$ cat config.mk
export PLATFORM = asap7
export DESIGN_NAME = input_fetch_seq_flat
export DESIGN_NICKNAME = d
export VERILOG_FILES = /design/src/rtl/input_fetch_seq_if.sv /design/src/rtl/input_fetch_seq.sv /design/src/flat_wrapper.sv
export SDC_FILE = /design/constraint.sdc
export NUM_CORES = 1
export LEC_CHECK = 0
export ABC_CLOCK_PERIOD_IN_PS = 530
export BUFFER_PORTS_ARGS = -buffer_cell BUFx2_ASAP7_75t_R
export CORE_UTILIZATION = 55
export CORNER = TC
export CTS_BUF_LIST = BUFx2_ASAP7_75t_R
export CTS_CLUSTER_DIAMETER = 40
export CTS_CLUSTER_SIZE = 12
export DETAILED_ROUTE_END_ITERATION = 10
export GPL_TIMING_DRIVEN = 0
export PLACE_DENSITY_LB_ADDON = 0.08
export SETUP_SLACK_MARGIN = 2.0
export SLEW_MARGIN = 5
export SYNTH_ARGS = -nofsm -noshare
export SYNTH_HDL_FRONTEND = slang
export SYNTH_SLANG_ARGS = --single-unit
$ cat constraint.sdc
# times in ps, capacitances in fF
create_clock -name clk -period 530 [get_ports clk]
set_input_delay 53 -clock clk [delete_from_list [all_inputs] [get_ports clk]]
set_output_delay 53 -clock clk [all_outputs]
set_load 5 [all_outputs]
$ cat src/rtl/input_fetch_seq_if.sv
// Bundle for the input-fetch sequencer: control/config, buffer read port and element stream.
// The master modport is the sequencer side; slave is the buffer/consumer/controller side.
interface input_fetch_seq_if #(
   parameter int unsigned DATA_WIDTH = 16,
   parameter int unsigned ADDR_WIDTH = 8,
   parameter int unsigned DIM_WIDTH  = 8
);

   logic                  start;
   logic [ADDR_WIDTH-1:0] cfg_base;
   logic [DIM_WIDTH-1:0]  cfg_rows;
   logic [DIM_WIDTH-1:0]  cfg_cols;
   logic [ADDR_WIDTH-1:0] cfg_stride;
   logic [DIM_WIDTH-1:0]  cfg_passes;
   logic                  busy;
   logic                  done;

   logic                  buf_rd_en;
   logic [ADDR_WIDTH-1:0] buf_rd_addr;
   logic [DATA_WIDTH-1:0] buf_rd_data;
   logic                  buf_rd_valid;

   logic                  out_valid;
   logic                  out_ready;
   logic [DATA_WIDTH-1:0] out_data;
   logic                  out_last_col;
   logic                  out_last;

   modport master (
      input  start, cfg_base, cfg_rows, cfg_cols, cfg_stride, cfg_passes,
      input  buf_rd_data, buf_rd_valid, out_ready,
      output busy, done, buf_rd_en, buf_rd_addr,
      output out_valid, out_data, out_last_col, out_last
   );

   modport slave (
      output start, cfg_base, cfg_rows, cfg_cols, cfg_stride, cfg_passes,
      output buf_rd_data, buf_rd_valid, out_ready,
      input  busy, done, buf_rd_en, buf_rd_addr,
      input  out_valid, out_data, out_last_col, out_last
   );

endinterface

$ cat src/rtl/input_fetch_seq.sv
// Input-feature read sequencer: walks a rows x cols tile (repeated per pass) through the
// buffer's 1-cycle read port and streams elements out through a credit-guarded 4-entry FIFO.
module input_fetch_seq #(
   parameter int unsigned DATA_WIDTH = 16,
   parameter int unsigned ADDR_WIDTH = 8,
   parameter int unsigned DIM_WIDTH  = 8
) (
   input logic               clk,
   input logic               rst_n,
   input_fetch_seq_if.master bus
);

   localparam logic [DIM_WIDTH-1:0]  DimOne  = 1;
   localparam logic [ADDR_WIDTH-1:0] AddrOne = 1;
   localparam logic [2:0]            Depth   = 3'd4;

   typedef enum logic [1:0] {StIdle, StFetch, StDrain, StFinish} state_e;

   typedef struct packed {
      logic                  last_col;
      logic                  last;
      logic [DATA_WIDTH-1:0] data;
   } entry_t;

   state_e state_q, state_d;

   logic [ADDR_WIDTH-1:0] base_q, base_d, stride_q, stride_d;
   logic [DIM_WIDTH-1:0]  rows_q, rows_d, cols_q, cols_d, passes_q, passes_d;
   logic [DIM_WIDTH-1:0]  row_q, row_d, col_q, col_d, pass_q, pass_d;
   logic [ADDR_WIDTH-1:0] row_addr_q, row_addr_d, addr_q, addr_d;
   logic [2:0]            used_q, used_d;
   logic                  infl_q, infl_d, infl_lc_q, infl_lc_d, infl_l_q, infl_l_d;
   entry_t                fifo_q [4];
   entry_t                fifo_d [4];
   logic [1:0]            wr_ptr_q, wr_ptr_d, rd_ptr_q, rd_ptr_d;
   logic [2:0]            cnt_q, cnt_d;

   logic   accept, zero_dim, rd_en, fifo_valid, pop, push;
   logic   last_col, last_row, last_pass, final_rd;
   entry_t head;

   assign accept    = (state_q == StIdle) && bus.start;
   assign zero_dim  = (bus.cfg_rows == '0) || (bus.cfg_cols == '0);
   assign last_col  = (col_q == cols_q - DimOne);
   assign last_row  = (row_q == rows_q - DimOne);
   assign last_pass = (pass_q == passes_q - DimOne);
   assign final_rd  = rd_en && last_col && last_row && last_pass;
   assign pop       = fifo_valid && bus.out_ready;
   // Data returning for a read issued before a reset is dropped here.
   assign push      = bus.buf_rd_valid && infl_q;

   // ---------------------------------------------------------------- FSM
   always_ff @(posedge clk or negedge rst_n) begin
      if (!rst_n) begin
         state_q <= StIdle;
      end else begin
         state_q <= state_d;
      end
   end

   always_comb begin
      state_d = state_q;
      unique case (state_q)
         StIdle: begin
            if (bus.start) state_d = zero_dim ? StFinish : StFetch;
         end
         StFetch: begin
            if (final_rd) state_d = StDrain;
         end
         StDrain: begin
            // Leave once the last outstanding element is popped this cycle.
            if (used_d == 3'd0) state_d = StFinish;
         end
         StFinish: state_d = StIdle;
         default:  state_d = StIdle;
      endcase
   end

   always_comb begin
      head             = fifo_q[rd_ptr_q];
      fifo_valid       = (cnt_q != 3'd0);
      rd_en            = (state_q == StFetch) && (used_q < Depth);
      bus.busy         = (state_q != StIdle);
      bus.done         = (state_q == StFinish);
      bus.buf_rd_en    = rd_en;
      bus.buf_rd_addr  = rd_en ? addr_q : '0;
      bus.out_valid    = fifo_valid;
      bus.out_data     = fifo_valid ? head.data : '0;
      bus.out_last_col = fifo_valid && head.last_col;
      bus.out_last     = fifo_valid && head.last;
   end

   // ---------------------------------------------------------------- address walk
   always_comb begin
      base_d     = base_q;
      stride_d   = stride_q;
      rows_d     = rows_q;
      cols_d     = cols_q;
      passes_d   = passes_q;
      row_d      = row_q;
      col_d      = col_q;
      pass_d     = pass_q;
      row_addr_d = row_addr_q;
      addr_d     = addr_q;
      if (accept) begin
         base_d     = bus.cfg_base;
         stride_d   = bus.cfg_stride;
         rows_d     = bus.cfg_rows;
         cols_d     = bus.cfg_cols;
         passes_d   = (bus.cfg_passes == '0) ? DimOne : bus.cfg_passes;
         row_d      = '0;
         col_d      = '0;
         pass_d     = '0;
         row_addr_d = bus.cfg_base;
         addr_d     = bus.cfg_base;
      end else if (rd_en) begin
         if (!last_col) begin
            col_d  = col_q + DimOne;
            addr_d = addr_q + AddrOne;
         end else begin
            col_d = '0;
            if (last_row) begin
               row_d      = '0;
               pass_d     = pass_q + DimOne;
               row_addr_d = base_q;
               addr_d     = base_q;
            end else begin
               row_d      = row_q + DimOne;
               row_addr_d = row_addr_q + stride_q;
               addr_d     = row_addr_q + stride_q;
            end
         end
      end
   end

   // ---------------------------------------------------------------- credits and FIFO
   always_comb begin
      used_d = used_q;
      unique case ({rd_en, pop})
         2'b10:   used_d = used_q + 3'd1;
         2'b01:   used_d = used_q - 3'd1;
         default: used_d = used_q;
      endcase

      // Tags are fixed at issue time and ride alongside the read.
      infl_d    = rd_en;
      infl_lc_d = rd_en ? last_col : infl_lc_q;
      infl_l_d  = rd_en ? (last_col && last_row) : infl_l_q;

      fifo_d   = fifo_q;
      wr_ptr_d = wr_ptr_q;
      rd_ptr_d = rd_ptr_q;
      if (push) begin
         fifo_d[wr_ptr_q] = '{last_col: infl_lc_q, last: infl_l_q, data: bus.buf_rd_data};
         wr_ptr_d         = wr_ptr_q + 2'd1;
      end
      if (pop) rd_ptr_d = rd_ptr_q + 2'd1;

      cnt_d = cnt_q;
      unique case ({push, pop})
         2'b10:   cnt_d = cnt_q + 3'd1;
         2'b01:   cnt_d = cnt_q - 3'd1;
         default: cnt_d = cnt_q;
      endcase
   end

   always_ff @(posedge clk or negedge rst_n) begin
      if (!rst_n) begin
         base_q     <= '0;
         stride_q   <= '0;
         rows_q     <= '0;
         cols_q     <= '0;
         passes_q   <= '0;
         row_q      <= '0;
         col_q      <= '0;
         pass_q     <= '0;
         row_addr_q <= '0;
         addr_q     <= '0;
         used_q     <= '0;
         infl_q     <= 1'b0;
         infl_lc_q  <= 1'b0;
         infl_l_q   <= 1'b0;
         wr_ptr_q   <= '0;
         rd_ptr_q   <= '0;
         cnt_q      <= '0;
         for (int i = 0; i < 4; i++) fifo_q[i] <= '0;
      end else begin
         base_q     <= base_d;
         stride_q   <= stride_d;
         rows_q     <= rows_d;
         cols_q     <= cols_d;
         passes_q   <= passes_d;
         row_q      <= row_d;
         col_q      <= col_d;
         pass_q     <= pass_d;
         row_addr_q <= row_addr_d;
         addr_q     <= addr_d;
         used_q     <= used_d;
         infl_q     <= infl_d;
         infl_lc_q  <= infl_lc_d;
         infl_l_q   <= infl_l_d;
         wr_ptr_q   <= wr_ptr_d;
         rd_ptr_q   <= rd_ptr_d;
         cnt_q      <= cnt_d;
         for (int i = 0; i < 4; i++) fifo_q[i] <= fifo_d[i];
      end
   end

endmodule

$ cat src/flat_wrapper.sv
// flat-port wrapper written by rule: the top's interface ports become plain ports
module input_fetch_seq_flat 
#(
   parameter int unsigned DATA_WIDTH = 16,
   parameter int unsigned ADDR_WIDTH = 8,
   parameter int unsigned DIM_WIDTH  = 8
)
  (clk, rst_n, bus_start, bus_cfg_base, bus_cfg_rows, bus_cfg_cols, bus_cfg_stride, bus_cfg_passes, bus_buf_rd_data, bus_buf_rd_valid, bus_out_ready, bus_busy, bus_done, bus_buf_rd_en, bus_buf_rd_addr, bus_out_valid, bus_out_data, bus_out_last_col, bus_out_last);
  input_fetch_seq_if #(.DATA_WIDTH(DATA_WIDTH), .ADDR_WIDTH(ADDR_WIDTH), .DIM_WIDTH(DIM_WIDTH)) bus_i ();
  input logic clk;
  input logic rst_n;
  input wire logic [$bits(bus_i.start)-1:0] bus_start;
  input wire logic [$bits(bus_i.cfg_base)-1:0] bus_cfg_base;
  input wire logic [$bits(bus_i.cfg_rows)-1:0] bus_cfg_rows;
  input wire logic [$bits(bus_i.cfg_cols)-1:0] bus_cfg_cols;
  input wire logic [$bits(bus_i.cfg_stride)-1:0] bus_cfg_stride;
  input wire logic [$bits(bus_i.cfg_passes)-1:0] bus_cfg_passes;
  input wire logic [$bits(bus_i.buf_rd_data)-1:0] bus_buf_rd_data;
  input wire logic [$bits(bus_i.buf_rd_valid)-1:0] bus_buf_rd_valid;
  input wire logic [$bits(bus_i.out_ready)-1:0] bus_out_ready;
  output wire logic [$bits(bus_i.busy)-1:0] bus_busy;
  output wire logic [$bits(bus_i.done)-1:0] bus_done;
  output wire logic [$bits(bus_i.buf_rd_en)-1:0] bus_buf_rd_en;
  output wire logic [$bits(bus_i.buf_rd_addr)-1:0] bus_buf_rd_addr;
  output wire logic [$bits(bus_i.out_valid)-1:0] bus_out_valid;
  output wire logic [$bits(bus_i.out_data)-1:0] bus_out_data;
  output wire logic [$bits(bus_i.out_last_col)-1:0] bus_out_last_col;
  output wire logic [$bits(bus_i.out_last)-1:0] bus_out_last;
  assign bus_i.start = bus_start;
  assign bus_i.cfg_base = bus_cfg_base;
  assign bus_i.cfg_rows = bus_cfg_rows;
  assign bus_i.cfg_cols = bus_cfg_cols;
  assign bus_i.cfg_stride = bus_cfg_stride;
  assign bus_i.cfg_passes = bus_cfg_passes;
  assign bus_i.buf_rd_data = bus_buf_rd_data;
  assign bus_i.buf_rd_valid = bus_buf_rd_valid;
  assign bus_i.out_ready = bus_out_ready;
  assign bus_busy = bus_i.busy;
  assign bus_done = bus_i.done;
  assign bus_buf_rd_en = bus_i.buf_rd_en;
  assign bus_buf_rd_addr = bus_i.buf_rd_addr;
  assign bus_out_valid = bus_i.out_valid;
  assign bus_out_data = bus_i.out_data;
  assign bus_out_last_col = bus_i.out_last_col;
  assign bus_out_last = bus_i.out_last;
  input_fetch_seq #(.DATA_WIDTH(DATA_WIDTH), .ADDR_WIDTH(ADDR_WIDTH), .DIM_WIDTH(DIM_WIDTH)) u_core (.clk(clk), .rst_n(rst_n), .bus(bus_i));
endmodule
; ---- After elaboration in Yosys (flattened, before gate mapping)
; Index checks and enable logic that the tools add are counted.
[word_totals]
ff_bits = 167
latch_bits = 0
ram_bits = 0
mem_bits_ro = 0
input_bits = 61
out_inout_bits = 30
word_cells = 123
mem_count = 0
[op_classes]
n_addsub = 14
n_mul = 0
n_div = 0
n_lt_le_gt_ge = 4
n_eq_ne = 13
shift = 0
n_mux = 34
bitwise_logic = 2
n_reduce_logical = 26
[op_table]
columns = op, count
row1 = 8-bit two-way mux, 20
row2 = 72-bit bitwise mux, 1
row3 = 18-bit two-way mux, 3
row4 = 18-bit binary-select mux with 2-bit select, 1
row5 = 18-bit demux with 2-bit select, 1
row6 = "8-bit by 1-bit adder with 8-bit output, second input constant", 4
row7 = 8-bit == test, 3
row8 = 8-bit logical NOT, 3
row9 = "8-bit by 1-bit subtractor with 8-bit output, second input constant", 3
row10 = 16-bit two-way mux, 1
row11 = 3-bit case mux with 2 select lines, 2
row12 = 1-bit logical AND, 11
row13 = 2-bit nonzero test, 5
row14 = 8-bit adder, 1
row15 = "2-bit == test, second input constant", 4
row16 = 2-bit two-way mux, 4
row17 = 2-bit case mux with 4 select lines, 1
row18 = "3-bit by 1-bit adder with 3-bit output, second input constant", 2
row19 = "2-bit by 1-bit == test with 1-bit output, second input constant", 3
row20 = "3-bit >= comparator, second input constant", 2
row21 = 2-bit inverter with 3-bit output, 2
row22 = 3-bit AND reduction, 2
row23 = "3-bit by 1-bit subtractor with 3-bit output, second input constant", 2
row24 = "2-bit by 1-bit adder with 2-bit output, second input constant", 2
row25 = 9 further kinds, 10

; ---- Depth between registers and ports, before layout
; Gate-level depths: netlist of run 1.
[logic_depth]
depth_word = 7
ltp_mapped = 13
mapped_depth_nobuf = 12

; ---- Least setup slack after synthesis of run 1
; OpenSTA, ideal clock, no wires.
[synth_timing]
path_kind = flip-flop to flip-flop
startpoint = register u_core.state_q[1]
endpoint = register u_core.state_q[0]
setup_time_ps = 8.5
arrival_ps = 400.6
required_time_ps = 521.5
slack_ps = 120.9
path_stages_with_launch = 14
n_path_buf = 3
period_less_slack_ps = 409.1
path_cell_list = DFFASRHQNx1 -> BUFx2 -> INVx1 -> OR3x1 -> BUFx2 -> BUFx2 -> AND2x2 -> FAx1 -> INVx1 -> OR4x1 -> NAND3x1 -> NOR2x1 -> AO22x1 -> AO21x1
[synth_via]
elab_chain_len = 7
elab_cells_between_ends = 17
cone_classes = 8 x eq/ne / 2 x mux / 7 x reduce/logical
[synth_lines]
columns = element, line
row1 = from (decl), input_fetch_seq.sv:25  ; state_e state_q, state_d;
row2 = from (signal assigned), input_fetch_seq.sv:55  ; state_q <= StIdle;
row3 = from (signal assigned), input_fetch_seq.sv:57  ; state_q <= state_d;
row4 = 2-bit by 1-bit == test with 1-bit output (*), input_fetch_seq.sv:82  ; rd_en = (state_q == StFetch) && (used_q < Depth);
row5 = 1-bit logical AND (*), input_fetch_seq.sv:82
row6 = 2-bit by 1-bit == test with 1-bit output / 2-bit == test (equally long branches), input_fetch_seq.sv:139  ; unique case ({rd_en, pop})
row7 = 3-bit case mux with 2 select lines (*), input_fetch_seq.sv:139
row8 = net u_core.used_d[2], input_fetch_seq.sv:31  ; logic [2:0] used_q, used_d;
row9 = 3-bit logical NOT (*), input_fetch_seq.sv:72  ; if (used_d == 3'd0) state_d = StFinish;
row10 = 2-bit by 1-bit inequality test with 1-bit output (no line) (*), --
row11 = 3-bit AND reduction (no line) (*), --
; The timed path passes the listed nets; every way through them passes the cells marked *.
; A chain may end at the register's enable or synchronous reset.

; ---- Worst setup path in the final report of run 1
; Same ends and word-level chain as after synthesis.

==> results.sh, run 1 <==
export IMPL_num_rows=58
export IMPL_numCtsBuffers=17
export IMPL_critPathLaunchType="flip-flop"
export IMPL_overflow=0
export IMPL_drv_cap=0
export IMPL_core_sq_um=249
export IMPL_wirelength_um=3070
export IMPL_first_global_vias=9561
export IMPL_diodes=0
export IMPL_slowest_stage="DFFASRHQNx1"
export IMPL_grt_usage_pct=11.5
export IMPL_finalSetupTns_ps=0
export IMPL_vias_per_cell=7.02
export IMPL_final_util_pct=68.1
export IMPL_vias=10530
export IMPL_slew_headroom_pct=37.2
export IMPL_start_util_pct=56.3
export IMPL_peakVddDrop_v=0.00581
export IMPL_yosys_warnings=1
export IMPL_io_pins=91
export IMPL_async_reset_ff_share_pct=100
export IMPL_cts_tree="done"
export IMPL_port_buffers=90
export IMPL_die_height_um=18.0
export IMPL_worstMarginPinSlew_ps=201
export IMPL_synthTopCellsByArea="DFFASRHQNx1 45%, AO21x1 7.3%, NOR2x1 6.0%"
export IMPL_path_cells="BUFx2 > INVx1 > OR3x1 > BUFx2 > BUFx2 > AND2x2 > FAx1 > INVx1 > OR4x1 > NAND3x1 > NOR2x1 > AO22x1 > AO21x1"
export IMPL_ant_nets=0
export IMPL_worstPathMaxFanout=10
export IMPL_path_class="flip-flop to flip-flop"
export IMPL_finish_net_count=1436
export IMPL_layout_common_cells="269 x BUFx2, 167 x DFFASRHQNx1, 167 x TIEHIx1"
export IMPL_hold_slack_ps=8.51
export IMPL_required_ps=625
export IMPL_r2r_setup_slack_ps=87
export IMPL_ys_seq_area_share_pct=45.1
export IMPL_ys_types=43
export IMPL_grt_first_pass_wirelength_um=4810
export IMPL_area_growth_syn_to_layout_pct=20.9
export IMPL_yosysTopAreaCell="DFFASRHQNx1"
export IMPL_clk_latency_ps=90
export IMPL_cts_clk_slew_worst_paths_ps=51
export IMPL_cts_root_buffer="BUFx2"
export IMPL_cts_htree_levels=4
export IMPL_critical_path_arrival_ps=538
export IMPL_dr_first_iter_drc_count=196
export IMPL_hp_class="input port to flip-flop"
export IMPL_nFillCells=1352
export IMPL_r2r_cells=13
export IMPL_cp_end_kind="flip-flop"
export IMPL_hold_viol_final=0
export IMPL_slowest_delay_ps=63
export IMPL_synth_seq_cells=167
export IMPL_cts_path_max_buffers=2
export IMPL_synth_top_area_share_pct=45.1
export IMPL_fin_crit_sh_pct=83.5
export IMPL_dp_hpwl_um=2120
export IMPL_wl_m4_um=306
export IMPL_slew_viol_final=0
export IMPL_synth_flop_cell="DFFASRHQNx1"
export IMPL_status="completed"
export IMPL_wl_per_cell_um=2.04
export IMPL_r2r_end="u_core.state_q[0]"
export IMPL_m2Wirelength_um=1050
export IMPL_die_area_sq_um=323
export IMPL_final_common_cell="BUFx2"
export IMPL_grt_max_degree=66
export IMPL_cp_num_cells=13
export IMPL_gp_congestion=0.570
export IMPL_syn_cell_area_sq_um=141
export IMPL_rsz0062_at_grt="false"
export IMPL_cp_num_buf_inv=5
export IMPL_fin_crit_ps=443
export IMPL_synth_avg_cell_area_sq_um=0.143
export IMPL_m3WireLength_um=1630
export IMPL_r2r_start="u_core.state_q[1]"
export IMPL_max_freq_mhz=2260
export IMPL_critPathLaunch="u_core.state_q[1]"
export IMPL_crit_family="buffers and inverters"
export IMPL_holdPathStages=4
export IMPL_synthCells=985
export IMPL_drc=0
export IMPL_p_leak_nw=115
export IMPL_cts_sink_count=167
export IMPL_cpMostUsedCell="BUFx2"
export IMPL_setup_viol=0
export IMPL_critPathCapture="u_core.state_q[0]"
export IMPL_dieWidth_um=18.0
export IMPL_drive_gt1_share_pct=37.5
export IMPL_finalClockSkew_ps=9.47
export IMPL_drt_pass1_iter_count=4
export IMPL_cellPowerDensity_mw_per_mm2=13100
per-stage QoR:
| step | worst slack [ps] | instance area (sq um) | total power, mW | instances |
|---|---|---|---|---|
| 2_1_floorplan | 121 | 148 | 1.83 | 1151 |
| 6_report | 87.4 | 170 | 2.23 | 1500 |
| 4_1_cts | 83.1 | 169 | 2.23 | 1493 |
| 3_3_place_gp | 89.7 | 158 | 2.02 | 1357 |
| 5_1_grt | 65.8 | 170 | 2.31 | 1500 |
| 3_5_place_dp | 86.5 | 159 | 2.03 | 1359 |
registers in the layout, summed over array words and instances (netlist names), 2 cells and up:
name               count
u_core.row_q           8
u_core.fifo_q         72
u_core.rows_q          8
u_core.pass_q          8
u_core.cols_q          8
u_core.cnt_q           3
u_core.wr_ptr_q        2
u_core.used_q          3
u_core.addr_q          8
u_core.stride_q        8
u_core.state_q         2
u_core.col_q           8
u_core.rd_ptr_q        2
u_core.passes_q        8
u_core.base_q          8
u_core.row_addr_q      8
synth_stat cells (2+ instances only):
master	number
AND2x2	45
AND3x1	24
AND4x1	11
AND4x2	2
AND5x1	5
AO21x1	118
AO221x1	8
AO32x1	7
AOI211x1	2
AOI21x1	9
BUFx2	54
BUFx3	2
BUFx6f	4
DFFASRHQNx1	167
FAx1	4
INVx1	98
MAJx2	7
NAND2x1	74
NAND2x2	2
NAND3x1	4
NOR2x1	97
NOR3x1	2
OA211x2	43
OA21x2	54
OA31x2	2
OAI21x1	21
OR2x2	17
OR2x6	2
OR3x1	25
OR4x1	13
OR5x1	4
XNOR2x1	2
XNOR2x2	36
XOR2x2	11
timing repair:
item	4_1_cts	5_1_grt
setup buffers	0	0
gates resized for setup	0	0
hold endpoints to repair	156	7
hold buffers	102	7
logic make-up (layout without fill, tap and decap cells):
logic type	count (synthesis)	count (layout)	synth area share [%]
adder cells (fa/ha/maj)	11	11	1.23
AO/OA/AOI/OAI	269	269	19.9
XOR/XNOR	49	49	5.61
AND/OR/NAND/NOR	329	329	21.6
other	1	167	0.0311
flip-flops	167	167	45.1
buffers and inverters	159	392	6.58
per-layer routing:
metal,share of wire [%],vias to the layer above,GRT usage [%]
M1,-,3894,-
M2,34,5851,25.8
M3,53,692,25.5
M4,10,89,2.01
M5,2.3,2,2.62
M6,0.033,2,0.0385
M7,0.16,-,0.193
how the worst min path moves through the flow:
stage / start / to / slack (ps)
2_1_floorplan: rst_n / u_core.addr_q[0] / 32
3_3_place_gp: u_core.base_q[0] / u_core.base_q[0] / 57
3_5_place_dp: u_core.base_q[0] / u_core.base_q[0] / 57
4_1_cts: bus_out_ready / u_core.rd_ptr_q[1] / 2
5_1_grt: bus_cfg_passes[5] / u_core.passes_q[5] / 0.5
6_report: bus_cfg_rows[0] / u_core.rows_q[0] / 9
worst reg2reg max path, stage by stage, from the launching register on:
cell and delay (ps):
DFFASRHQNx1 63, BUFx2 33, INVx1 21, OR3x1 43, BUFx2 40, BUFx2 46
AND2x2 35, FAx1 30, INVx1 15, OR4x1 40, NAND3x1 21, NOR2x1 12
AO22x1 27, AO21x1 20
where the power goes:
part	internal [mW]	switching [mW]	total (mW)
sequential	0.599	0.145	0.743
clock	0.0500	0.152	0.202
combinational	0.656	0.633	1.29
total	1.30	0.930	2.23
cell type report:
cell class              instances  area (sq um)  share of cell area [%]
plain buffers                  61          4.96                    2.92
clock buffers                  17          1.24                   0.729
clock inverters                15          2.11                    1.24
inverters                      98          4.29                    2.52
multi-input cells             658          67.9                    40.0
flip-flops and latches        167          63.3                    37.3
well taps                     116          3.38                    1.99
tie cells                     167          7.30                    4.30
repair buffers                201          15.4                    9.08
(Power assumes the default switching activity.)
==> run 2: changes to the inputs <==
ABC_CLOCK_PERIOD_IN_PS = 400   (was 530)
clock period = 400 ps   (was 530 ps; I/O delays follow)
==> run 2 against run 1 <==
Compared with the run above: wire length increased by 1.1%; via count increased by 1.5%; clock power increased by 33%; critical path depth decreased by 1; largest cell class unchanged; highest routed layer is now M5.
==> results.sh, run 2 (synthesis results as in run 1) <==
export IMPL_m3WireLength_um=1680
export IMPL_drc=0
export IMPL_finalClockSkew_ps=9.56
export IMPL_rsz0062_at_grt="true"
export IMPL_finalSetupTns_ps=0
export IMPL_vias=10684
export IMPL_numCtsBuffers=17
export IMPL_required_ps=472
export IMPL_slew_viol_final=0
export IMPL_peakVddDrop_v=0.00840
export IMPL_start_util_pct=56.3
export IMPL_wl_per_cell_um=1.96
export IMPL_final_area_sq_um=176
export IMPL_grt_max_degree=68
export IMPL_gp_congestion=0.564
export IMPL_critPathLaunchType="flip-flop"
export IMPL_setup_viol=0
export IMPL_vias_per_cell=6.77
export IMPL_area_growth_syn_to_layout_pct=25.6
export IMPL_cp_num_buf_inv=2
export IMPL_hold_path_startpoint="bus_out_ready"
export IMPL_num_rows=58
export IMPL_slowest_stage="DFFASRHQNx1"
export IMPL_drt_pass1_iter_count=4
export IMPL_final_util_pct=70.7
export IMPL_core_sq_um=249
export IMPL_first_global_vias=9819
export IMPL_cts_htree_levels=4
export IMPL_drv_cap=0
export IMPL_status="completed"
export IMPL_worstPathMaxFanout=2
export IMPL_critPathLaunch="u_core.stride_q[0]"
export IMPL_layout_common_cells="330 x BUFx2, 167 x DFFASRHQNx1, 167 x TIEHIx1"
export IMPL_clk_latency_ps=90
export IMPL_slowest_delay_ps=71
export IMPL_slew_headroom_pct=36.4
export IMPL_final_common_cell="BUFx2"
export IMPL_top_register="u_core.fifo_q"
export IMPL_fin_crit_sh_pct=98.0
export IMPL_largest_reg_flops=72
export IMPL_drive_gt1_share_pct=41.0
export IMPL_r2r_start="u_core.stride_q[0]"
export IMPL_fin_crit_ps=392
export IMPL_highest_layer="M5"
export IMPL_fin_ws_ps=8.16
export IMPL_hold_viol_final=0
export IMPL_crit_family="adder cells"
export IMPL_cellPowerDensity_mw_per_mm2=17500
export IMPL_die_area_sq_um=323
export IMPL_cts_clk_slew_worst_paths_ps=46
export IMPL_postPlaceCellArea_sq_um=159
export IMPL_path_class="flip-flop to flip-flop"
export IMPL_critical_path_arrival_ps=464
export IMPL_dpl_worst_slack_ps=-28.2
export IMPL_port_buffers=90
export IMPL_dp_hpwl_um=2130
export IMPL_cpMostUsedCell="FAx1"
export IMPL_nFillCells=1353
export IMPL_cts_tree="done"
export IMPL_ant_nets=0
export IMPL_grt_usage_pct=11.8
export IMPL_dr_first_iter_drc_count=218
export IMPL_hp_class="input port to flip-flop"
export IMPL_die_height_um=18.0
export IMPL_cts_path_max_buffers=2
export IMPL_p_leak_nw=122
export IMPL_cts_sink_count=167
export IMPL_m2Wirelength_um=1070
export IMPL_wl_m4_um=293
export IMPL_multi_input_area_sq_um=68.0
export IMPL_overflow=0
export IMPL_diodes=0
export IMPL_max_freq_mhz=2550
export IMPL_worstMarginPinSlew_ps=203
export IMPL_r2r_setup_slack_ps=8
export IMPL_io_pins=91
export IMPL_regArea_sq_um=63.3
export IMPL_dieWidth_um=18.0
export IMPL_finish_net_count=1515
export IMPL_grt_first_pass_wirelength_um=4930
export IMPL_wirelength_um=3100
export IMPL_cts_root_buffer="BUFx2"
export IMPL_path_cells="NOR2x1 > FAx1 > INVx1 > FAx1 > INVx1 > FAx1 > MAJx2 > MAJx2 > XNOR2x2 > NAND2x1 > AND4x1 > OA21x2"
export IMPL_cp_end_kind="flip-flop"
==> run 2: changes by cell type in the layout (fill, tap and decap cells not counted), sizes merged <==
cell,before,now
BUF,279,359
CKINVDC,3,4
INV,110,108
==> run 2: worst paths after layout <==
kind                                   endpoint  cells past startpoint
max                            u_core.addr_q[6]                     12
min                             u_core.cnt_q[0]                      4
max reg2reg                    u_core.addr_q[6]                     12
min reg2reg                    u_core.base_q[7]                      1
max in group asynchronous     u_core.fifo_q[41]                      5
min in group asynchronous  u_core.row_addr_q[5]                      5
==> run 2: repair_timing <==
item	in CTS	in global routing
pin swaps	3	10
endpoints found under the hold margin	161	22
endpoints found under the setup margin	11	37
gates resized for setup	5	9
setup buffers	5	5
hold buffers	169	9
==> run 2: per-layer routing <==
metal	vias up	track usage (%)
M1	4052	-
M3	658	26.5
M6	0	0
M7	-	0
M2	5905	26.2
M4	69	2.71
M5	0	1.84
==> run 2: report_power, final <==
part	switching [mW]	internal (mW)	total, mW
registers	0.191	0.793	0.984
logic	0.868	0.961	1.83
clock network	0.200	0.0678	0.268
==> run 2: final cells by class <==
type	count	area share [%]
buffer	61	2.98
clock buffer	18	0.744
clock inverter	14	1.28
inverter	98	2.43
multi-input combinational	658	38.5
sequential	167	35.9
tap	116	1.92
tie	167	4.14
timing repair buffer	280	12.1
==> run 2: stage by stage <==
step / hold slack (ps) / power [mW] / std cells
6_report: 7.89 / 3.08 / 1579
5_1_grt: 0.0687 / 3.19 / 1579
4_1_cts: 0.00575 / 3.05 / 1565
3_5_place_dp: 54.6 / 2.69 / 1359
3_3_place_gp: 56.6 / 2.67 / 1357
2_1_floorplan: 18.8 / 2.43 / 1151
==> run 2: worst register-to-register path: stages (launching register included) <==
cell and delay, ps:
DFFASRHQNx1 71, NOR2x1 19, FAx1 23, INVx1 17, FAx1 32, INVx1 21, FAx1 34, MAJx2 32
MAJx2 24, XNOR2x2 35, NAND2x1 13, AND4x1 33, OA21x2 22
==> run 3: changes to the inputs <==
BUFFER_PORTS_ARGS = -buffer_cell BUFx4_ASAP7_75t_R   (was -buffer_cell BUFx2_ASAP7_75t_R)
CTS_CLUSTER_SIZE = not set   (was 12)
PLACE_DENSITY = 0.91   (was not set)
PLACE_DENSITY_LB_ADDON = not set   (was 0.08)
==> run 3 against run 2 <==
Compared with the run above: clock skew increased by 1.8 ps; flip-flop and latch count is the same; non-clock buffer count shrank 8; final area up 1.5%; total power increased by 2.6%; global-route usage barely moved; sequential power grew 0.6%; critical path depth is the same.
==> results.sh, run 3 (synthesis results as in run 1) <==
export IMPL_status="completed"
export IMPL_final_cells=1571
export IMPL_hp_class="input port to flip-flop"
export IMPL_overflow=0
export IMPL_p_leak_nw=128
export IMPL_grt_max_degree=60
export IMPL_area_growth_syn_to_layout_pct=27.5
export IMPL_r2r_end="u_core.addr_q[6]"
export IMPL_fin_crit_ps=398
export IMPL_cts_sink_count=167
export IMPL_r2r_setup_slack_ps=2
export IMPL_slew_viol_final=0
export IMPL_whs_endpoint="u_core.fifo_q[68]"
export IMPL_wl_per_cell_um=2.06
export IMPL_largest_reg_flops=72
export IMPL_dr_first_iter_drc_count=270
export IMPL_num_rows=58
export IMPL_finalClockSkew_ps=11.3
export IMPL_cts_clk_slew_worst_paths_ps=57
export IMPL_cellPowerDensity_mw_per_mm2=17700
export IMPL_cp_end_kind="flip-flop"
export IMPL_diodes=0
export IMPL_drive_gt1_share_pct=40.5
export IMPL_worstMarginPinSlew_ps=280
export IMPL_die_height_um=18.0
export IMPL_port_buffers=90
export IMPL_vias_per_cell=6.98
export IMPL_dieWidth_um=18.0
export IMPL_start_util_pct=56.3
export IMPL_required_ps=474
export IMPL_r2r_cells=12
export IMPL_fin_crit_sh_pct=99.5
export IMPL_path_class="flip-flop to flip-flop"
export IMPL_nFillCells=1054
export IMPL_final_area_sq_um=179
export IMPL_die_area_sq_um=323
export IMPL_drt_pass1_iter_count=4
export IMPL_cpMostUsedCell="FAx1"
export IMPL_rsz0062_at_grt="true"
export IMPL_core_sq_um=249
export IMPL_critical_path_arrival_ps=472
export IMPL_peakVddDrop_v=0.00909
export IMPL_grt_usage_pct=11.8
export IMPL_holdPathStages=4
export IMPL_cts_htree_levels=4
export IMPL_slowest_stage="DFFASRHQNx1"
export IMPL_top_register="u_core.fifo_q"
export IMPL_vias=10971
export IMPL_place_inst=1360
export IMPL_layout_common_cells="219 x BUFx2, 167 x DFFASRHQNx1, 167 x TIEHIx1"
export IMPL_ant_nets=0
export IMPL_critPathLaunchType="flip-flop"
export IMPL_final_common_cell="BUFx2"
export IMPL_regArea_sq_um=63.3
export IMPL_grt_first_pass_wirelength_um=4970
export IMPL_r2r_start="u_core.row_addr_q[0]"
export IMPL_cts_root_buffer="BUFx2"
export IMPL_slew_headroom_pct=12.5
export IMPL_finish_net_count=1507
export IMPL_io_pins=91
export IMPL_numCtsBuffers=17
export IMPL_multi_input_area_sq_um=67.9
export IMPL_path_cells="NOR2x1 > FAx1 > INVx1 > FAx1 > INVx1 > FAx1 > MAJx2 > MAJx2 > XNOR2x2 > NAND2x1 > AND4x1 > OA21x2"
export IMPL_hold_path_startpoint="bus_buf_rd_data[14]"
export IMPL_first_global_vias=9969
export IMPL_cts_path_max_buffers=2
export IMPL_finalPower_mw=3.16
export IMPL_cts_tree="done"
export IMPL_drc=0
export IMPL_slowest_delay_ps=72
export IMPL_hold_viol_final=0
export IMPL_wirelength_um=3240
export IMPL_setup_viol=0
export IMPL_postPlaceCellArea_sq_um=162
export IMPL_worstPathMaxFanout=2
export IMPL_max_freq_mhz=2510
export IMPL_gp_congestion=0.567
export IMPL_dp_hpwl_um=2150
export IMPL_clk_latency_ps=93
export IMPL_drv_cap=0
==> run 3: changes by cell type in the layout (fill, tap and decap cells not counted), moves of 3 or more <==
cell	delta
BUFx2	-111
INVx8	+6
BUFx3	+9
BUFx4f	+3
INVx5	+3
BUFx4	+89
INVx6	-3
CKINVDCx5p33	-3
==> run 3: worst max-delay path, delay by kind of cell, from the launching register on <==
kind | cells | cell delay, ps
XOR/XNOR | 1 | 35
flip-flops | 1 | 72
AND/OR/NAND/NOR | 3 | 65
buffers and inverters | 2 | 40
adder cells (fa/ha/maj) | 5 | 144
AO/OA/AOI/OAI | 1 | 22
==> run 3: final cells by class <==
class                           count  area share [%]
Buffer                             61            3.09
Tap cell                          116            1.89
Multi-Input combinational cell    658            37.9
Timing Repair Buffer              272            13.3
Clock inverter                     15            1.26
Sequential cell                   167            35.3
Tie cell                          167            4.08
Clock buffer                       17           0.692
Inverter                           98            2.39
==> run 3: power breakdown <==
part	internal, mW	switching (mW)	total, mW
clock network	0.0750	0.218	0.293
logic	1.00	0.875	1.88
registers	0.793	0.197	0.990
==> run 3: per-layer routing <==
layer	global-route usage [%]	part of all wire, %	up-vias	routed length (um)
M1	-	-	4036	-
M3	26.6	55	924	1780
M2	25.8	29	5932	953
M5	2.40	2.1	0	68
M4	2.63	13	79	432
M7	0	0	-	0
M6	0	0	0	0
==> run 3: through the flow <==
step	setup TNS [ps]	setup slack, ps	hold slack, ps	utilization, %
2_1_floorplan	0	3.93	18.8	-
3_3_place_gp	-23.2	-23.2	57.0	64.3
3_5_place_dp	-32.1	-32.1	58.3	64.8
4_1_cts	0	3.16	0.196	70.3
5_1_grt	-40.3	-10.6	-0.442	71.8
6_report	0	2.09	7.73	71.8
==> run 3: timing repair <==
item | CTS | global route
hold endpoints to repair | 186 | 51
hold buffers | 129 | 28
gates resized for setup | 8 | 10
setup buffers | 4 | 18
pin swaps | 2 | 7
setup endpoints to repair | 13 | 26
==> run 3: worst max-delay path by stage <==
| stage | cells after the start | endpoint | slack, ps | startpoint |
|---|---|---|---|---|
| 2_1_floorplan | 13 | u_core.state_q[0] | 4 | u_core.state_q[1] |
| 3_5_place_dp | 13 | u_core.state_q[0] | -32 | u_core.state_q[1] |
| 6_report | 12 | u_core.addr_q[6] | 2 | u_core.row_addr_q[0] |
| 3_3_place_gp | 13 | u_core.state_q[0] | -23 | u_core.state_q[1] |
| 4_1_cts | 13 | u_core.state_q[0] | 3 | u_core.state_q[1] |
| 5_1_grt | 12 | u_core.addr_q[6] | -11 | u_core.row_addr_q[0] |
